[src/rtl/adder_serial_reduce.sv]
// adder_serial_reduce: reduces n packed operands with one adder over n cycles; ADDER_SERIAL_SIGNED_EN selects two's-complement operands
module adder_serial_reduce #(
    parameter int n     = 4,
    parameter int width = 8
) (
    input  logic                      clk,
    input  logic                      rst_n,
    input  logic                      in_valid,
    output logic                      in_ready,
    input  logic [n*width-1:0]        add,
    output logic                      out_valid,
    input  logic                      out_ready,
    output logic [$clog2(n)+width-1:0] sum,
    output logic                      busy
);
    localparam int AW = $clog2(n) + width;
    localparam int CW = n > 1 ? $clog2(n) : 1;

    typedef enum logic [1:0] {IDLE, ACCUM, DONE} state_t;

    state_t             state_q, state_d;
    logic [n*width-1:0] op_q, op_d;
    logic [AW-1:0]      acc_q, acc_d, sum_q, sum_d, ext;
    logic [CW-1:0]      cnt_q, cnt_d;
    logic               out_valid_q, out_valid_d;
    logic [width-1:0]   elem;
    logic               last;

    assign in_ready  = (state_q == IDLE) || (state_q == DONE && out_ready);
    assign busy      = state_q == ACCUM;
    assign sum       = sum_q;
    assign out_valid = out_valid_q;
    assign elem      = op_q[int'(cnt_q)*width +: width];
    assign last      = cnt_q == CW'(n - 1);
`ifdef ADDER_SERIAL_SIGNED_EN
    assign ext = AW'($signed(elem));
`else
    assign ext = AW'(elem);
`endif

    // next-state: capture on accept, one addition per ACCUM cycle, publish on the n-th
    always_comb begin
        state_d     = state_q;
        op_d        = op_q;
        acc_d       = acc_q;
        cnt_d       = cnt_q;
        sum_d       = sum_q;
        out_valid_d = out_valid_q;
        case (state_q)
            IDLE: begin
                if (in_valid) begin
                    op_d    = add;
                    acc_d   = '0;
                    cnt_d   = '0;
                    state_d = ACCUM;
                end
            end
            ACCUM: begin
                acc_d = acc_q + ext;
                cnt_d = last ? '0 : cnt_q + 1'b1;
                if (last) begin
                    sum_d       = acc_q + ext;
                    out_valid_d = 1'b1;
                    state_d     = DONE;
                end
            end
            DONE: begin
                if (out_ready) begin
                    out_valid_d = 1'b0;
                    state_d     = in_valid ? ACCUM : IDLE;
                    if (in_valid) begin
                        op_d  = add;
                        acc_d = '0;
                        cnt_d = '0;
                    end
                end
            end
            default: state_d = IDLE;
        endcase
    end

    // state registers; reset drops any partial sum immediately
    always_ff @(posedge clk or negedge rst_n) begin
        if (!rst_n) begin
            state_q     <= IDLE;
            op_q        <= '0;
            acc_q       <= '0;
            cnt_q       <= '0;
            sum_q       <= '0;
            out_valid_q <= 1'b0;
        end else begin
            state_q     <= state_d;
            op_q        <= op_d;
            acc_q       <= acc_d;
            cnt_q       <= cnt_d;
            sum_q       <= sum_d;
            out_valid_q <= out_valid_d;
        end
    end
endmodule

[config.mk]
export PLATFORM = ihp-sg13g2
export DESIGN_NAME = adder_serial_reduce
export DESIGN_NICKNAME = d
export VERILOG_FILES = /design/src/rtl/adder_serial_reduce.sv
export SDC_FILE = /design/constraint.sdc
export NUM_CORES = 1
export LEC_CHECK = 0
export BUFFER_PORTS_ARGS = -buffer_cell sg13g2_buf_2
export CORE_MARGIN = 20
export CORE_UTILIZATION = 25
export DETAILED_ROUTE_END_ITERATION = 8
export GPL_TIMING_DRIVEN = 0
export HOLD_SLACK_MARGIN = 0.12
export SLEW_MARGIN = 20
export SYNTH_ARGS = -nofsm -noshare
export SYNTH_HDL_FRONTEND = slang
export SYNTH_SLANG_ARGS = --single-unit
[constraint.sdc]
create_clock -name clk -period 1.8 [get_ports clk]
set_input_delay 0 -clock clk [delete_from_list [all_inputs] [get_ports clk]]
set_output_delay 0 -clock clk [all_outputs]
set_load 0.01 [all_outputs]
* Yosys cells after proc, flatten, opt, wreduce, memory -nomap -nowiden *
Cells that the tools add are included.

storage, ports and cells
  bits in registers = 57
  output and inout port bits = 13
  word-level logic and storage cells = 44

operators by class
  add/subtract/negate cells = 2
  eq/ne operators = 6
  shift operators = 1
  muxes and demuxes = 18
  reduce and logical (&&, ||, !) cells = 11

operators by type and width
  operator             number
  $mux 32              2
  $pmux 32 s2          1
  $shiftx 32x6->8      1
  $pmux 10 s3          1
  $mux 10              2
  $mux 2               6
  $pmux 2 s3           2
  $add 10x8->10        1
  $reduce_and 2->1     3
  $reduce_and 3->1     2
  $eq 2x2->1 const B   2
  $ne 2x2->1 const B   2
  $reduce_bool 2->1    2
  $mux 1               3
  $reduce_bool 3->1    1
  $add 2x1->2 const B  1
  $eq 2x1->1 const B   1
  $logic_not 2->1      1
  $ne 2x1->1 const B   1
  $pmux 1 s2           1
  $logic_and 1x1->1    1
  $logic_or 1x1->1     1

* Depth between registers and ports, before layout *
Gate-level depths: netlist of the first run.

  depth after elaboration = 3
  depth in mapped cells = 12

* Worst setup path after synthesis of the first run *
No wires, ideal clock.

  kind = register -> register
  from = register cnt_q[1]
  to = register acc_q[9]
  setup time = 122 ps
  data arrival time = 1,616 ps
  path slack = 62 ps
  stages on the path, launching flop included = 13
  path buffers = 2
  period minus slack after synthesis = 1,738 ps
  cell sequence = dfrbpq_1 buf_16 buf_4 mux4_1 and2_1 or3_1 a221oi_1 or4_1 nand3b_1 and3_2 o21ai_1 nand4_1 nand4_1

on the way
  word-level cells in the longest chain between the ends = 3

RTL lines
  element                 RTL line  text
  start, declared         24        logic [CW-1:0] cnt_q, cnt_d;
  start signal, assigned  95        cnt_q <= cnt_d;
  $shiftx 32x6->8         33        assign elem = op_q[int'(cnt_q)*width +: width];
  $add 10x8->10           59        acc_d = acc_q + ext;
  $pmux 10 s3             49        case (state_q)
  end signal, assigned    87        acc_q <= '0;
  end signal, assigned    94        acc_q <= acc_d;
  end, declared           23        logic [AW-1:0] acc_q, acc_d, sum_q, sum_d, ext;

No other way between the ends.
A chain may end at the register's enable or synchronous reset.

* Final worst setup path of the first run *
  from = register cnt_q[1]
  to = register sum_q[7] (netlist: sum[7])

on the way
  word-level cells in the longest chain between the ends = 2

RTL lines
  element                                                   RTL line  text
  $shiftx 32x6->8 / $eq 2x2->1 (equally long branches)      33, 34
  $add 10x8->10 / $reduce_and 2->1 (equally long branches)  --
  end signal, assigned                                      96        sum_q <= sum_d;
  end, declared                                             23

Parallel ways exist; a longest one is shown, timed or not.

==> results of run 1 <==
-- flip-flops by register name, indices dropped and copies added (netlist names) --
signal     flops
acc_q         10
sum           10
state_q        2
cnt_q          2
op_q          32
out_valid      1
-- cell type report --
type / instances / area, um^2 / area share, %
sequential: 57 / 2796 / 37.37
multi-input combinational: 185 / 2370 / 31.67
timing repair buffer: 122 / 1317 / 17.60
clock buffer: 17 / 749.3 / 10.01
buffer: 12 / 128.8 / 1.722
inverter: 15 / 83.46 / 1.115
clock inverter: 7 / 38.10 / 0.5092
-- worst max path at each step --
stage                         startpoint                    to  slack (ns)  depth (start not counted)
finish              cnt_q[1]$_DFFE_PN0P_    sum[7]$_DFFE_PN0P_       -0.06                         11
global route        cnt_q[1]$_DFFE_PN0P_  acc_q[9]$_DFFE_PN0P_       -0.17                         12
CTS                 cnt_q[1]$_DFFE_PN0P_  acc_q[9]$_DFFE_PN0P_       -0.08                         11
detailed placement  cnt_q[1]$_DFFE_PN0P_  acc_q[9]$_DFFE_PN0P_       -0.38                         12
global placement    cnt_q[1]$_DFFE_PN0P_    sum[8]$_DFFE_PN0P_       -0.14                         11
floorplan           cnt_q[1]$_DFFE_PN0P_  acc_q[9]$_DFFE_PN0P_        0.06                         12
-- repair_timing --
item                                    CTS  global route
pin swaps                                17            13
hold buffers                             34             0
endpoints found under the setup margin   11            10
setup buffers                            10            10
gates resized for setup                   7            10
endpoints found under the hold margin    36             0
cloned                                    0             0
-- layer usage --
metal | up-vias | track usage (%) | share of wire (%)
Metal1 | 1299 | - | -
Metal2 | 1091 | 11.91 | 56
Metal3 | 57 | 6.966 | 42
Metal4 | 0 | 0.07824 | 2.0
Metal5 | - | 0 | 0
-- logic make-up (layout without fill, tap and decap cells) --
family | after synthesis | after routing | synth area share [%]
xor gates and xnor gates | 14 | 14 | 3.781
AOI/OAI and AO/OA | 46 | 46 | 8.740
and+or+nand+nor | 79 | 79 | 13.81
muxes | 46 | 46 | 17.39
DFF | 57 | 57 | 51.96
buffers and inverters | 28 | 173 | 4.322
-- critical path, delay by kind of cell, from the launching register on --
family / cells / cell delay, ns
muxes: 1 / 0.17
AOI/OAI and AO/OA: 2 / 0.23
DFF: 1 / 0.22
xor gates and xnor gates: 2 / 0.26
and+or+nand+nor: 5 / 0.77
buffers and inverters: 1 / 0.10
-- cell usage in the layout, fill, tap and decap left out, drive strengths merged, types with 3 or more instances in the layout --
cell / instances
nand2b: 10
nand2: 14
a21o: 4
o21ai: 22
nand4: 8
and3: 3
a221oi: 4
nand3: 8
buf: 117
mux2: 41
mux4: 5
a22oi: 6
and2: 6
a21oi: 10
xnor2: 14
or2: 4
nor2: 10
dfrbpq: 57
nor3: 7
dlygate4sd3: 34
inv: 22
-- stage by stage --
stage          instances  hold WS (ns)
2_1_floorplan        270       0.08145
3_3_place_gp         318        0.1601
3_5_place_dp         338        0.1788
4_1_cts              405        0.2005
5_1_grt              415        0.1969
6_report             415        0.1837
==> metrics, run 1 <==
status=complete, but fails checks; violated checks=max-fanout violations, negative setup slack; Vias/cell=just under 6; Initial Util=25.56%; first-pass GRT wire length=around 17,000 um; TNS Setup=-0.2867 ns; Detail Route Antenna Nets=0; CP Class=flip-flop to flip-flop; first-pass iteration count of the detailed router=4; crit path DAT=2.03 ns; mapped cell area=5374 um^2; Synth top cells by count=57 x dfrbpq_1, 41 x mux2_1, 22 x o21ai_1; Total GRT Usage=4.596%; Post-Synthesis Cells=270; GP Congestion=0.5095; Chip Width=roughly 190 um; Worst-path clk slew=roughly 0.03 ns; Post-DP HPWL=8581 um; reg2reg end=sum[7]$_DFFE_PN0P_; crit path max fanout=6; Tap Cells=0; maxcap violations=0; CTS tree=done; ANT cells=0; Final Hold Vio Count=0; Mapped Nets=just over 300; Worst Slack Setup Final=-0.06441 ns; post-synthesis register bit count=57; die area=between 30,000 and 40,000 um^2; origin of the critical flop-to-flop path=cnt_q[1]$_DFFE_PN0P_; Yosys top cell by area=dfrbpq_1; flop2flop setup slack=-0.06 ns; Setup violations, final=6; post-layout util=about 36%; fin. max-slew vios=0; Synthesis Warnings=1; Seq/Total Area, Yosys=51.96%; wire length on Metal4=about 230 um; pre-CTS WS=-0.3765 ns; slowest cell delay on critical path=0.26 ns; Core Box Area=21,030 um^2; fin crit share=103.6%; DR vias=roughly 2,400; Critical Path RT=between 1.5 and 2 ns; WL Metal2=~6400 um; most used flip-flop cell after synthesis=dfrbpq_1; post-route cell area=7483 um^2; Area contributors post-synth=dfrbpq_1 52%, mux2_1 14%, xnor2_1 3.8%; critical path, cell by cell=buf_2, mux2_1, nor3_2, nor4_2, a221oi_1, or4_1, nand3b_1, and3_2, xnor2_1, xnor2_1, o21ai_1; clock sink count=57; initial antenna violation count=0; crit path launch type=flip-flop; FP Rows=38; count of cell types in the netlist=31; DR WL/cell=27.54 um; drt initial violations=between 70 and 80; largest net degree at the start of global routing=17; Nets=roughly 450; Clk Latency, worst-skew pair=roughly 0.3 ns; htree depth=4; Worst Max-Slew Pin Slew=0.3313 ns; # port buffers=48; Die Ht=186.6 um; WL final=11,430 um; min Tclk post-route=around 1.9 ns; max frequency=536.4 MHz; CP max stage cell=or4_1; vias in the first global route=2,594; cell mode on critical path=xnor2_1; CTS Buf Count=17; aggregate global routing overflow=0; area grow syn2layout=39.23%; Rel. slew slack=between 80% and 90%; Syn Area/Cell=19.90 um^2; count leader, synth=dfrbpq_1; IO Pins=49; DR WL Metal3=4843 um; max-fanout violation count=1; layout cell share with drive strength beyond 1=20.00%; fill count=about 1,300; Worst setup EP type=flip-flop; Max Root-Sink Buffers=2; DRC=0; worst hold path class=input pin to asynchronous set/reset pin; clock tree root driver cell=buf_8; Reg2Reg Depth=11; dpl cell area=5955 um^2; RSZ-0062 raised after global routing=true; Setup Skew=0.01277 ns; share of the synthesized area in the top cell type=51.96%
Power of run 1 is not shown: default switching activity piles up to over one toggle a cycle in this logic, so the estimate is an artifact.
==> run 2, diff against run 1 <==
==> constraint.sdc (replaced) <==
create_clock -name clk -period 2.25 [get_ports clk]
set_input_delay 0 -clock clk [delete_from_list [all_inputs] [get_ports clk]]
set_output_delay 0 -clock clk [all_outputs]
set_load 0.01 [all_outputs]
==> metrics, run 2 (synthesis gave the netlist of run 1 again) <==
Post-Layout Cell Count=397 (-4.3%); Nets=428 (-4.0%); most common cell after layout, fill and taps aside=dfrbpq_1; # port buffers=48 (unchanged); dpl cells=338 (unchanged); Total GRT Usage=4.513% (-0.083 points); Initial Util=25.56% (unchanged); Clk Latency, worst-skew pair=0.30 ns (about the same); Critical Path RT=2.42 ns (+0.45 ns); drt initial violations=97 (+35%); Tap Cells=0 (unchanged); Critical Path Start=cnt_q[0]$_DFFE_PN0P_; ANT cells=0 (unchanged); Post-DP HPWL=8581 um (unchanged); largest net degree at the start of global routing=17 (unchanged); Worst Slack Setup Final=0.1634 ns (+0.2278 ns); max-fanout violation count=1 (unchanged); crit path launch type=flip-flop; crit path DAT=2.25 ns (+0.22 ns); DR vias=2,380 (-2.7%); aggregate global routing overflow=0 (unchanged); fin. max-slew vios=0 (unchanged); layout cell share with drive strength beyond 1=18.89% (-1.1 points); first-pass iteration count of the detailed router=4 (unchanged); max FFs per register=32 (unchanged); worst hold path class=input pin to asynchronous set/reset pin; die area=34,830 um^2 (unchanged); min Tclk post-route=2.087 ns (+0.2222 ns); Detail Route Antenna Nets=0 (unchanged); GP Congestion=0.5095 (unchanged); vias in the first global route=2,549 (-1.7%); Final Hold Vio Count=0 (unchanged); Setup violations, final=0 (-6); Max Root-Sink Buffers=2 (unchanged); Chip Width=186.6 um (unchanged); CTS Buf Count=17 (unchanged); Worst setup EP type=flip-flop; crit path max fanout=8 (+2); Multi-input gate area=2350 um^2 (-0.84%); origin of the critical flop-to-flop path=cnt_q[0]$_DFFE_PN0P_; CP Class=flip-flop to flip-flop; violated checks=max-fanout violations; FF+latch area=2792 um^2 (-0.13%); IO Pins=49 (unchanged); Largest Register=op_q; CTS tree=done; FP Rows=38 (unchanged); Worst-path clk slew=0.03 ns (about the same); Rel. slew slack=86.71% (about the same); first-pass GRT wire length=17,030 um (-1.9%); TNS Setup=0 ns (+0.2867 ns); WL final=11,020 um (-3.6%); Worst Max-Slew Pin Slew=0.3334 ns (+0.002025 ns); htree depth=4 (unchanged); fin crit share=92.74% (-11 points); Setup Skew=0.01223 ns (-0.0005408 ns); DR WL/cell=27.75 um (+0.77%); Die Ht=186.6 um (unchanged); max frequency=479.2 MHz (-11%); maxcap violations=0 (unchanged); RSZ-0062 raised after global routing=false; clock tree root driver cell=buf_8; most frequent cells in the layout=57 x dfrbpq_1, 52 x buf_2, 41 x mux2_1; area grow syn2layout=35.99%; Core Box Area=21,030 um^2 (unchanged); DRC=0 (unchanged); fill count=1,344 (+0.60%); pre-CTS WS=0.07353 ns (+0.4500 ns); status=complete, but fails checks; clock sink count=57 (unchanged); Vias/cell=5.995 (+1.7%); initial antenna violation count=0 (unchanged)
[run 2: repair_timing]
action | CTS | global route
resized for setup | 0 | 1
endpoints found under the setup margin | 0 | 4
setup buffers | 0 | 1
hold buffers | 34 | 0
hold endpoints to repair | 36 | 0
[run 2: critical path: stages (launching register included)]
cell	delay, ns
dfrbpq_1	0.17
buf_4	0.13
buf_2	0.13
buf_1	0.20
nor3_1	0.11
nor4_2	0.22
a221oi_1	0.14
or4_1	0.26
nand3b_1	0.08
and3_2	0.17
xnor2_1	0.15
a21oi_1	0.11
a21oi_1	0.09
[run 2: cell type report]
cell class / instances / share of cell area [%]
Sequential cell: 57 / 38.21
Inverter: 15 / 1.117
Clock inverter: 7 / 0.5214
Buffer: 13 / 2.061
Multi-Input combinational cell: 185 / 32.15
Clock buffer: 17 / 10.25
Timing Repair Buffer: 103 / 15.69
[run 2: routing by layer]
layer   part of all wire, %  up-vias  global-route usage, %  routed length (um)
Metal1                    -     1266                      -                   -
Metal2                   54     1063                  11.61                5989
Metal3                   44       51                  6.905                4810
Metal4                  2.0        0                0.07824                 218
Metal5                    0        -                      0                   0
[run 2: worst paths after layout]
kind,end,slack [ns],cells after the start
max,acc_q[7]$_DFFE_PN0P_,0.16,12
min,op_q[30]$_DFFE_PN0P_,0.19,3
max reg2reg,acc_q[7]$_DFFE_PN0P_,0.16,12
min reg2reg,sum[2]$_DFFE_PN0P_,0.28,2
max in group asynchronous,acc_q[1]$_DFFE_PN0P_,1.94,3
min in group clk,state_q[1]$_DFFE_PN0P_,0.25,3
[run 2: through the flow]
step           instance area, um^2  util (%)  hold slack (ns)
6_report                      7308     34.75           0.1876
5_1_grt                       7308     34.75           0.1969
4_1_cts                       7298     34.70           0.2005
3_5_place_dp                  5955     28.32           0.1788
3_3_place_gp                  5810     27.63           0.1601
2_1_floorplan                 5374         -          0.08145
Power of run 2 is left out for the same reason.
==> run 3, diff against run 2 <==
--- a/config.mk
+++ b/config.mk
@@ -5,6 +5,7 @@
 export SDC_FILE = /design/constraint.sdc
 export NUM_CORES = 1
 export LEC_CHECK = 0
+export ABC_AREA = 1
 export BUFFER_PORTS_ARGS = -buffer_cell sg13g2_buf_2
 export CORE_MARGIN = 20
 export CORE_UTILIZATION = 25
==> metrics, run 3 <==
drt initial violations=56 (-42%); max FFs per register=32 (unchanged); Syn Area/Cell=18.37 um^2 (-7.7%); DR WL/cell=26.57 um (-4.3%); maxcap violations=0 (unchanged); Tap Cells=0 (unchanged); crit path launch type=flip-flop; first-pass iteration count of the detailed router=4 (unchanged); FF+latch area=2792 um^2 (unchanged); Worst Max-Slew Pin Slew=0.2768 ns (-0.05660 ns); Worst Path Buf+Inv=4 (+1); Crit path max-delay family=simple AND/OR/NAND/NOR gates; max-fanout violation count=1 (unchanged); TNS Setup=0 ns (unchanged); slowest cell delay on critical path=0.25 ns (about the same); ANT cells=0 (unchanged); Die Ht=179.5 um (-3.8%); Total GRT Usage=4.675% (+0.16 points); # port buffers=48 (unchanged); Max Root-Sink Buffers=2 (unchanged); final hold slack=0.1829 ns (-0.004698 ns); first-pass GRT wire length=16,120 um (-5.3%); dpl cells=335 (-0.89%); mapped cell area=4868 um^2 (-9.4%); Post-Layout Cell Count=394 (-0.76%); Setup Skew=0.004689 ns (-0.007542 ns); crit path DAT=2.19 ns (-0.06 ns); cell mode on critical path=nand2_2; Post-CTS Setup Inserts=0 (unchanged); DRC=0 (unchanged); area grow syn2layout=40.14%; PD cells=804.3 nW/um^2; Rel. slew slack=88.96% (+2.3 points); count leader, synth=dfrbpq_1; Synth top cells by count=57 x dfrbpq_1, 33 x nand2_1, 26 x a21oi_1; most common cell after layout, fill and taps aside=dfrbpq_1; htree depth=4 (unchanged); Largest Register=op_q; FP Rows=36 (-5.3%); worst hold path class=input pin to asynchronous set/reset pin; Detail Route Antenna Nets=0 (unchanged); Worst Slack Setup Final=0.2142 ns (+0.05089 ns); WL final=10,470 um (-5.0%); violated checks=max-fanout violations; share of the synthesized area in the top cell type=57.36% (+5.4 points); Multi-input gate area=1872 um^2 (-20%); vias in the first global route=2,373 (-6.9%); Nets=425 (-0.70%); max frequency=491.2 MHz (+2.5%); crit path max fanout=8 (unchanged); layout cell share with drive strength beyond 1=22.84% (+4.0 points); aggregate global routing overflow=0 (unchanged); Post-Synthesis Cells=265 (-1.9%); die area=32,230 um^2 (-7.4%); Synthesis Warnings=1 (unchanged); most used flip-flop cell after synthesis=dfrbpq_1; critical path depth=18 (+6); Yosys top cell by area=dfrbpq_1; count of cell types in the netlist=23 (-26%); Clk Latency, worst-skew pair=0.29 ns (about the same); status=complete, but fails checks; Final Hold Vio Count=0 (unchanged); Core Box Area=18,940 um^2 (-9.9%); fill count=1,191 (-11%); Max VDD drop=9.299 mV; DR vias=2,175 (-8.6%); pre-CTS WS=0.2309 ns (+0.1574 ns); CTS tree=done; largest net degree at the start of global routing=17 (unchanged); initial antenna violation count=0 (unchanged); Worst-path clk slew=0.03 ns (about the same); Critical Path RT=2.41 ns (about the same); Seq/Total Area, Yosys=57.36% (+5.4 points); CTS Buf Count=17 (unchanged); Area contributors post-synth=dfrbpq_1 57%, mux2_1 8.6%, nand2_1 4.9%; Vias/cell=5.520 (-7.9%); Setup violations, final=0 (unchanged); Mapped Nets=301 (-1.6%); leakage power=814.6 nW; Reg2Reg Depth=18 (+6); Initial Util=25.70% (+0.14 points); Chip Width=179.5 um (-3.8%); fin crit share=90.48% (-2.3 points); clock tree root driver cell=buf_8; Worst setup EP type=flip-flop; critical path, cell by cell=inv_4, buf_1, buf_2, buf_1, a21oi_1, o21ai_1, nand2_1, xor2_1, nand2_2, nand2_2, nand2_2, nand2_2, nand2_2, nand2_2, nand2_2, nand2_2, xnor2_1, o21ai_1; GP Congestion=0.5002 (-1.8%); clock sink count=57 (unchanged); most frequent cells in the layout=57 x dfrbpq_1, 49 x buf_2, 35 x dlygate4sd3_1; post-synthesis register bit count=57 (unchanged); min Tclk post-route=2.036 ns (-0.05089 ns); fin. max-slew vios=0 (unchanged); CP Class=flip-flop to flip-flop; IO Pins=49 (unchanged); RSZ-0062 raised after global routing=false; CP max stage cell=dfrbpq_1; Post-DP HPWL=8082 um (-5.8%)
-- run 3: changes by cell type in the layout (fill, tap and decap cells not counted), moves of 5 or more --
cell / delta
a21oi_1: +17
nand2_1: +19
and2_1: -6
mux4_1: -5
xnor2_1: -5
nor3_1: -6
nand2_2: +16
mux2_1: -18
nand2b_1: -8
xor2_1: +6
nand4_1: -8
nor2_1: +15
-- run 3: layer usage --
layer,up-vias,GRT usage [%],wire length (um)
Metal1,1183,-,-
Metal2,964,11.54,5788
Metal3,22,7.594,4574
Metal4,6,0,94
Metal5,-,0,11
-- run 3: final timing paths --
path / slack [ns] / endpoint / startpoint
worst min-delay path: 0.18 / op_q[20]$_DFFE_PN0P_ / rst_n
min in group clk: 0.25 / op_q[2]$_DFFE_PN0P_ / add[2]
max in group asynchronous: 1.77 / cnt_q[0]$_DFFE_PN0P_ / rst_n
worst min register to register: 0.29 / op_q[7]$_DFFE_PN0P_ / op_q[7]$_DFFE_PN0P_
worst max-delay path: 0.21 / acc_q[8]$_DFFE_PN0P_ / cnt_q[0]$_DFFE_PN0P_
worst max register to register: 0.21 / acc_q[8]$_DFFE_PN0P_ / cnt_q[0]$_DFFE_PN0P_
-- run 3: final cells by class --
class	count	area share, %
clock buffers	17	10.98
clock inverters	7	0.5585
flip-flops and latches	57	40.93
multi-input cells	179	27.45
inverters	19	1.649
plain buffers	10	1.330
repair buffers	105	17.10
-- run 3: per-stage QoR --
stage / utilization [%] / cell area, um^2 / power, mW
2_1_floorplan: - / 4868 / 3.461
3_3_place_gp: 28.00 / 5303 / 3.870
3_5_place_dp: 28.84 / 5463 / 3.996
4_1_cts: 36.02 / 6822 / 5.525
5_1_grt: 36.02 / 6822 / 5.796
6_report: 36.02 / 6822 / 5.487
-- run 3: worst min-delay path, cell delays in order --
cell and delay (ns):
buf_2 0.05, buf_1 0.12, buf_1 0.17
-- run 3: cell families (layout without fill, tap and decap cells) --
family / after synthesis / after routing / share of synthesized area [%]
buffers and inverters: 29 / 158 / 4.175
flip-flops: 57 / 57 / 57.36
AO/OA/AOI/OAI: 52 / 52 / 10.02
AND/OR/NAND/NOR: 89 / 89 / 15.39
multiplexers: 23 / 23 / 8.573
XOR/XNOR: 15 / 15 / 4.473
-- run 3: power breakdown --
group	switching, mW	internal (mW)	total, mW
sequential	0.192	2.08	2.27
clock	0.386	1.07	1.46
combinational	0.981	0.777	1.76
-- run 3: what timing repair did --
item / 4_1_cts / 5_1_grt
hold buffers: 35 / 0
gates resized for setup: 0 / 0
hold endpoints to repair: 36 / 0
No activity file was read; power rests on OpenSTA's default activity.
